<file path="src/rtl/seven_segment_scanner_if.sv">
// Bundles the scanner's load/value/blanking inputs and display-side outputs.
// The master side feeds values in; the slave side is the scanner itself.
interface seven_segment_scanner_if #(
    parameter int NUM_DIGITS = 4
);
    logic                    load;
    logic [4*NUM_DIGITS-1:0] value;
    logic                    blank_lz;
    logic [3:0]              digit;
    logic [NUM_DIGITS-1:0]   an;
    logic                    frame_done;
    logic                    pending;

    modport master (
        output load, value, blank_lz,
        input  digit, an, frame_done, pending
    );

    modport slave (
        input  load, value, blank_lz,
        output digit, an, frame_done, pending
    );
endinterface

</file>
<file path="src/rtl/seven_segment_scanner.sv">
// Time-multiplexes a packed hex value onto one shared 7-segment decoder.
// Loads are double-buffered and committed only at frame wrap, so frames never tear.
module seven_segment_scanner #(
    parameter int NUM_DIGITS    = 4,
    parameter int PRESCALE      = 50000,
    parameter bit AN_ACTIVE_LOW = 1'b1
) (
    input  logic                   clk,
    input  logic                   rst,
    seven_segment_scanner_if.slave bus
);
    localparam int CW = (PRESCALE > 1) ? $clog2(PRESCALE) : 1;
    localparam int IW = (NUM_DIGITS > 1) ? $clog2(NUM_DIGITS) : 1;

    logic [CW-1:0]                cnt_q, cnt_d;
    logic [IW-1:0]                idx_q, idx_d;
    logic [NUM_DIGITS-1:0][3:0]   disp_q, disp_d;
    logic [NUM_DIGITS-1:0][3:0]   pend_q, pend_d;
    logic                         pend_v_q, pend_v_d;
    logic                         frame_done_q, frame_done_d;

    logic                         tick;
    logic                         last_pos;
    logic [NUM_DIGITS-1:0]        hi_zero;
    logic [NUM_DIGITS-1:0]        an_hot;
    logic                         blank;

    assign tick     = (cnt_q == CW'(PRESCALE - 1));
    assign last_pos = (idx_q == IW'(NUM_DIGITS - 1));

    always_comb begin
        cnt_d        = cnt_q + CW'(1);
        idx_d        = idx_q;
        disp_d       = disp_q;
        pend_d       = pend_q;
        pend_v_d     = pend_v_q;
        frame_done_d = 1'b0;
        if (tick) begin
            cnt_d = '0;
            if (last_pos) begin
                idx_d        = '0;
                frame_done_d = 1'b1;
                if (pend_v_q) begin
                    disp_d   = pend_q;
                    pend_v_d = 1'b0;
                end
            end else begin
                idx_d = idx_q + IW'(1);
            end
        end
        // A load on the commit edge wins pend_v: the new value waits one more frame.
        if (bus.load) begin
            pend_d   = bus.value;
            pend_v_d = 1'b1;
        end
    end

    always_ff @(posedge clk or posedge rst) begin
        if (rst) begin
            cnt_q        <= '0;
            idx_q        <= '0;
            disp_q       <= '0;
            pend_q       <= '0;
            pend_v_q     <= 1'b0;
            frame_done_q <= 1'b0;
        end else begin
            cnt_q        <= cnt_d;
            idx_q        <= idx_d;
            disp_q       <= disp_d;
            pend_q       <= pend_d;
            pend_v_q     <= pend_v_d;
            frame_done_q <= frame_done_d;
        end
    end

    // hi_zero[k]: nibbles k..NUM_DIGITS-1 of the display are all zero.
    always_comb begin
        logic acc;
        acc     = 1'b1;
        hi_zero = '0;
        for (int k = NUM_DIGITS - 1; k >= 0; k--) begin
            acc        = acc && (disp_q[k] == 4'h0);
            hi_zero[k] = acc;
        end
    end

    assign an_hot = NUM_DIGITS'(1) << idx_q;
    assign blank  = bus.blank_lz && (idx_q != '0) && hi_zero[idx_q];

    assign bus.digit      = disp_q[idx_q];
    assign bus.an         = AN_ACTIVE_LOW ? ~(blank ? '0 : an_hot) : (blank ? '0 : an_hot);
    assign bus.frame_done = frame_done_q;
    assign bus.pending    = pend_v_q;
endmodule

</file>
<file path="src/flat_wrapper.sv">
// flat-port wrapper written by rule: the top's interface ports become plain ports
module seven_segment_scanner_flat 
#(
    parameter int NUM_DIGITS    = 4,
    parameter int PRESCALE      = 50000,
    parameter bit AN_ACTIVE_LOW = 1'b1
)
  (clk, rst, bus_load, bus_value, bus_blank_lz, bus_digit, bus_an, bus_frame_done, bus_pending);
  seven_segment_scanner_if #(.NUM_DIGITS(NUM_DIGITS)) bus_i ();
  input  logic clk;
  input  logic rst;
  input wire logic [$bits(bus_i.load)-1:0] bus_load;
  input wire logic [$bits(bus_i.value)-1:0] bus_value;
  input wire logic [$bits(bus_i.blank_lz)-1:0] bus_blank_lz;
  output wire logic [$bits(bus_i.digit)-1:0] bus_digit;
  output wire logic [$bits(bus_i.an)-1:0] bus_an;
  output wire logic [$bits(bus_i.frame_done)-1:0] bus_frame_done;
  output wire logic [$bits(bus_i.pending)-1:0] bus_pending;
  assign bus_i.load = bus_load;
  assign bus_i.value = bus_value;
  assign bus_i.blank_lz = bus_blank_lz;
  assign bus_digit = bus_i.digit;
  assign bus_an = bus_i.an;
  assign bus_frame_done = bus_i.frame_done;
  assign bus_pending = bus_i.pending;
  seven_segment_scanner #(.NUM_DIGITS(NUM_DIGITS), .PRESCALE(PRESCALE), .AN_ACTIVE_LOW(AN_ACTIVE_LOW)) u_core (.clk(clk), .rst(rst), .bus(bus_i));
endmodule
</file>
<file path="config.mk">
export PLATFORM = ihp-sg13g2
export DESIGN_NAME = seven_segment_scanner_flat
export DESIGN_NICKNAME = d
export VERILOG_FILES = /design/src/rtl/seven_segment_scanner_if.sv /design/src/rtl/seven_segment_scanner.sv /design/src/flat_wrapper.sv
export SDC_FILE = /design/constraint.sdc
export NUM_CORES = 1
export LEC_CHECK = 0
export BUFFER_PORTS_ARGS = -buffer_cell sg13g2_buf_2
export CAP_MARGIN = 30
export CORE_ASPECT_RATIO = 1.5
export CORE_MARGIN = 22
export CORE_UTILIZATION = 45
export DETAILED_ROUTE_END_ITERATION = 16
export GPL_TIMING_DRIVEN = 0
export HOLD_SLACK_MARGIN = 0.03
export PLACE_DENSITY = 0.69
export SLEW_MARGIN = 10
export SYNTH_ARGS = -nofsm -noshare
export SYNTH_HDL_FRONTEND = slang
export SYNTH_SLANG_ARGS = --single-unit
</file>
<file path="constraint.sdc">
create_clock -name clk -period 4.2 [get_ports clk]
set_input_delay 0.84 -clock clk [delete_from_list [all_inputs] [get_ports clk]]
set_output_delay 0.84 -clock clk [all_outputs]
set_load 0.05 [all_outputs]
</file>
* Word-level counts from Yosys, hierarchy flattened
Index checks and enable logic that the tools add are counted.
** Word-level totals
- Flip-flop bits (word level) :: 52
- Logic and storage cells :: 45
- Output and inout bits :: 10
** Cells by class
- $lt $le $gt $ge :: 1
- Reductions and logical operators :: 14
- Multiplexer cells :: 12
- Bitwise logic cells :: 1
- Add/subtract/negate cells :: 2
- Equal/unequal tests :: 2
- Shifts and indexed selects :: 1
** Operators by type and width (number)
- adder 16 x 1 -> 16 bit (second input constant) :: 1
- equality test 16 bit (second input constant) :: 1
- zero test 4 bit :: 4
- two-way mux 16 bit :: 1
- binary-select mux 4 bit (select 2 bit) :: 1
- two-way mux 4 bit :: 2
- two-way mux 1 bit :: 6
- nonzero test 2 bit :: 3
- logical AND 1 bit :: 5
- NOT 4 bit :: 1
- << shifter 1 x 2 -> 4 bit (first input constant) :: 1
- less-than comparator 2 x 3 -> 1 bit (second input constant) :: 1
- AND reduction 3 bit :: 1
- adder 2 x 1 -> 2 bit (second input constant) :: 1
- binary-select mux 1 bit (select 2 bit) :: 1
- equality test 2 bit (second input constant) :: 1
- two-way mux 2 bit :: 1
- AND reduction 2 bit :: 1

* Logic depth before layout (Yosys ltp)
- Depth in word-level cells :: 9
- Mapped depth :: 6

* Least setup slack after synthesis
No wires, ideal clock.
- Path type :: input to output
- Start :: in bus_blank_lz
- End :: out bus_an[1]
- Buffers on the path :: 0
- Path slack :: 2.015 ns
- Stages on the path :: 2
- Data required time :: 3.360 ns
- Data arrival time :: 1.345 ns
- Path through :: nand3_1 > o21ai_1
** Between the ends
- Cells in the longest elaborated chain, start to end :: 4
** RTL lines
- start: declaration :: line flat_wrapper.sv:14 : input wire logic [$bits(bus_i.blank_lz)-1:0] bus_blank_lz;
- logical AND 1 bit (2 in series) :: line seven_segment_scanner.sv:88 : assign blank = bus.blank_lz && (idx_q != '0) && hi_zero[idx_q];
- two-way mux 4 bit :: line seven_segment_scanner.sv:91 : assign bus.an = AN_ACTIVE_LOW ? ~(blank ? '0 : an_hot) : (blank ? '0 : an_hot);
- NOT 4 bit :: line seven_segment_scanner.sv:91
- end: declaration :: line flat_wrapper.sv:16 : output wire logic [$bits(bus_i.an)-1:0] bus_an;
Every way passes these cells.

* Worst setup path after layout
Same ends and word-level chain as after synthesis.

==> summary.log <==
INFO  status         run_status=completed
INFO  power_and_ir_drop final_total_pwr=0.893mW
INFO  synthesis      yosys.cell_count.top_type=sg13g2_dfrbpq_1
INFO  clock_network  cts_root_buf=sg13g2_buf_4
INFO  power_and_ir_drop power.clock.fraction=20.8%
INFO  global_routing grt_antenna_before_repair=0
INFO  clock_network  tritoncts=built
INFO  power_and_ir_drop comb_power_share=3.1%
INFO  synthesis      syn-num-nets=189
INFO  power_and_ir_drop total_switching_power=0.121mW
INFO  synthesis      synth_sequential_area_ratio=61.0%
INFO  critical_path  crit_path_start_kind=primary input
INFO  synthesis      yosys-top-cells-area=sg13g2_dfrbpq_1 61%, sg13g2_mux2_1 12%, sg13g2_mux4_1 3.7%
INFO  die            core-area=9170um^2
INFO  synthesis      post_synth_xor_area_fraction=5.22%
INFO  synthesis      yosys_warnings=1
INFO  power_and_ir_drop worst_ir_drop_vdd=0.991mV
INFO  placed_design  dpl-instance-area=4510um^2
INFO  clock_network  cts_num_sinks=52
INFO  timing         post-route-period-util=50.3%
INFO  cells_and_area n_antenna_cell=0
INFO  global_routing via_count_of_the_first_global_routing_pass=1512
INFO  timing         tightestPinTransition=0.323ns
INFO  routing        drt_iter0_markers=93
INFO  routing        drt_pass1_iterations=4
INFO  timing         number_of_max_fanout_violations_in_the_final_report=0
INFO  timing         slew_headroom=87.1%
INFO  synthesis      dominantRegCellSynth=sg13g2_dfrbpq_1
INFO  clock_network  holdBufCountCts=0
INFO  timing         grt_setup_unrepaired=false
INFO  cells_and_area layout.filler_cells=518
INFO  clock_network  max-clock-path-buffers=2
INFO  cells_and_area final_layout_size_suffix_gt1_share=21.6%
INFO  placed_design  gp_routability_congestion=0.516
INFO  timing         setup_skew=0.00602ns
INFO  die            fp.dieArea=19900um^2
INFO  synthesis      synthDistinctLibCells=28
INFO  synthesis      synthDominantCellAreaShare=61.0%
INFO  synthesis      synth_top_cells_by_count=52 x sg13g2_dfrbpq_1, 27 x sg13g2_mux2_1, 10 x sg13g2_nand3_1, 10 x sg13g2_xnor2_1, 8 x sg13g2_nor2_1
INFO  clock_network  cts.htree.levels=3
INFO  die            core.rowCount=31
INFO  synthesis      synth-compound-area-share=1.30%
INFO  global_routing grt_first_pass_wirelength=10300um
INFO  critical_path  crit_fanout=2
INFO  timing         finalHoldWorstSlack=0.300ns
INFO  global_routing grt_start_max_net_pins=9
INFO  timing         setup-tns-final=0ns
INFO  cells_and_area final_util=50.9%
INFO  critical_path  crit_path_cell_trace=buf_2 > nand3_1 > o21ai_1 > buf_2
INFO  placed_design  io_buf_count=28
INFO  die            start_util=45.5%
INFO  worst_hold_path timing.hold.worst.class=flip-flop to flip-flop
INFO  flow_run       max-cap-violations=0
INFO  die            die_h=162um
INFO  cells_and_area final_non_filler_cell_area=4670um^2
INFO  timing         fmaxAchievable=473MHz
INFO  timing         final_setup_violation_count=0
INFO  power_and_ir_drop cell_internal_pwr=0.772mW
INFO  routing        routed_vias=1451
INFO  timing         finalHoldViolations=0
INFO  clock_network  cts_setup_buffers=0
INFO  critical_path  capturing_element_type_of_the_critical_path=output port
INFO  critical_path  critPathMostFrequentCell=sg13g2_buf_2
INFO  synthesis      syn-mean-instance-area=24.7um^2
INFO  critical_path  timing.critical_path.slowest_cell_delay=0.17ns
INFO  power_and_ir_drop swShare=13.5%
INFO  die            top_level_ports=30
INFO  die            floorplan.die.width=123um
INFO  synthesis      synthDominantAreaCellType=sg13g2_dfrbpq_1
INFO  synthesis      synth_seq_cells=52
INFO  routing        drt_wl_total=6710um
INFO  clock_network  clock_latency=0.23ns
INFO  cells_and_area area_delta_synth_final=11.8%
INFO  timing         final_max_slew_viol_count=0
INFO  critical_path  required=3.36ns
INFO  clock_network  clk_pin_slew_worst_paths=0.05ns
INFO  synthesis      synthSimpleGateAreaFrac=10.9%
INFO  synthesis      netlist_instances=169
INFO  cells_and_area nets_final=240
INFO  clock_network  cts_inserted_buffers=9
INFO  critical_path  timing.critical_path.slowest_stage_cell=sg13g2_buf_2
INFO  critical_path  crit_arrival=1.27ns
INFO  global_routing grt_remaining_overflow=0
INFO  power_and_ir_drop power_frac_seq=76.2%
INFO  die            tapCellCount=0
INFO  clock_network  cts_repair_resize_count=0
INFO  power_and_ir_drop leak=304nW
INFO  placed_design  dp_hpwl=5220um
INFO  timing         final.min_clock_period=2.11ns
INFO  routing        antenna_left=0
INFO  power_and_ir_drop powerDensity=191nW/um^2
INFO  routing        vias_per_cell=6.54
INFO  synthesis      syn-cell-area=4170um^2
INFO  routing        route.detailed.wl_per_inst=30.2um
INFO  synthesis      synth_mux_area_share=18.3%
INFO  global_routing groute.usage.overall=4.87%
INFO  routing        drc_violation_count_after_routing=0
INFO  critical_path  critical_path_class=primary input to output port
INFO  synthesis      synth_comb_area_leader=multiplexers
-- sequential cells by signal, indices dropped and copies added (netlist names) --
signal / cells
u_core.bus.pending: 1
u_core.pend_q: 16
u_core.cnt_q: 16
u_core.idx_q: 2
u_core.disp_q: 16
u_core.bus.frame_done: 1
-- worst max-delay path, delay by kind of cell --
family,cells,cell delay [ns]
simple gates,1,0.09
compound gates,1,0.12
buf+inv,2,0.23
-- path summary, 6_finish.rpt --
path | start | to | slack [ns] | cells after the start
max | bus_blank_lz | bus_an[1] | 2.09 | 4
min | u_core.cnt_q[13]$_DFF_PP0_ | u_core.cnt_q[13]$_DFF_PP0_ | 0.30 | 1
max reg2reg | u_core.cnt_q[1]$_DFF_PP0_ | u_core.disp_q[6]$_DFFE_PP0P_ | 2.57 | 7
min reg2reg | u_core.cnt_q[13]$_DFF_PP0_ | u_core.cnt_q[13]$_DFF_PP0_ | 0.30 | 1
max in group asynchronous | rst | u_core.pend_q[11]$_DFFE_PP0P_ | 2.62 | 5
min in group asynchronous | rst | u_core.cnt_q[6]$_DFF_PP0_ | 1.02 | 3
-- layout make-up --
class / count / area (um^2) / share of cell area, %
plain buffers: 6 / 98.0 / 2.10
clock buffers: 9 / 131 / 2.80
clock inverters: 4 / 21.8 / 0.467
inverters: 7 / 38.1 / 0.816
multi-input cells: 104 / 1490 / 31.9
flip-flops and latches: 52 / 2550 / 54.6
repair buffers: 40 / 341 / 7.31
-- cells by family (layout without fill, tap and decap cells) --
logic type      Yosys count  count (layout)
mux                      37              37
simple gates             47              47
flops                    52              52
xor+xnor                 15              15
buf+inv                  13              66
compound gates            5               5
-- through the flow --
step                cells  setup slack [ns]
CTS                   222              2.09
global route          222              2.05
floorplan             169              2.01
finish                222              2.09
detailed placement    209              2.09
global placement      197              1.83
-- cells in the final DEF (no fill, tap or decap), drive strengths merged --
cell type / netlist / final
a21o: 1 / 1
nor2b: 2 / 2
or2: 1 / 1
and4: 5 / 5
xor2: 5 / 5
nor3: 3 / 3
inv: 7 / 11
mux4: 4 / 4
nand2b: 1 / 1
nor4: 3 / 3
a221oi: 1 / 1
xnor2: 10 / 10
nand2: 5 / 5
and2: 4 / 4
buf: 6 / 55
nand3b: 1 / 1
nand4: 3 / 3
or4: 1 / 1
mux2: 33 / 33
nor2: 8 / 8
o21ai: 2 / 2
nand3: 10 / 10
dfrbpq: 52 / 52
a21oi: 1 / 1
-- power by group through the flow --
stage | Combinational [mW] | Sequential, mW | Clock [mW]
2_1_floorplan | 0.0163 | 0.688 | 0
3_3_place_gp | 0.0244 | 0.690 | 0
3_5_place_dp | 0.0277 | 0.689 | 0
4_1_cts | 0.0276 | 0.680 | 0.191
5_1_grt | 0.0296 | 0.681 | 0.206
6_report | 0.0273 | 0.680 | 0.185
-- per-layer routing --
| metal | vias up | track usage [%] | routed length [um] |
|---|---|---|---|
| Metal1 | 751 | - | - |
| Metal2 | 677 | 13.5 | 3820 |
| Metal3 | 23 | 6.93 | 2760 |
| Metal4 | 0 | 0 | 138 |
| Metal5 | - | 0 | 0 |
Note: power is estimated with default switching activity, not from simulation.
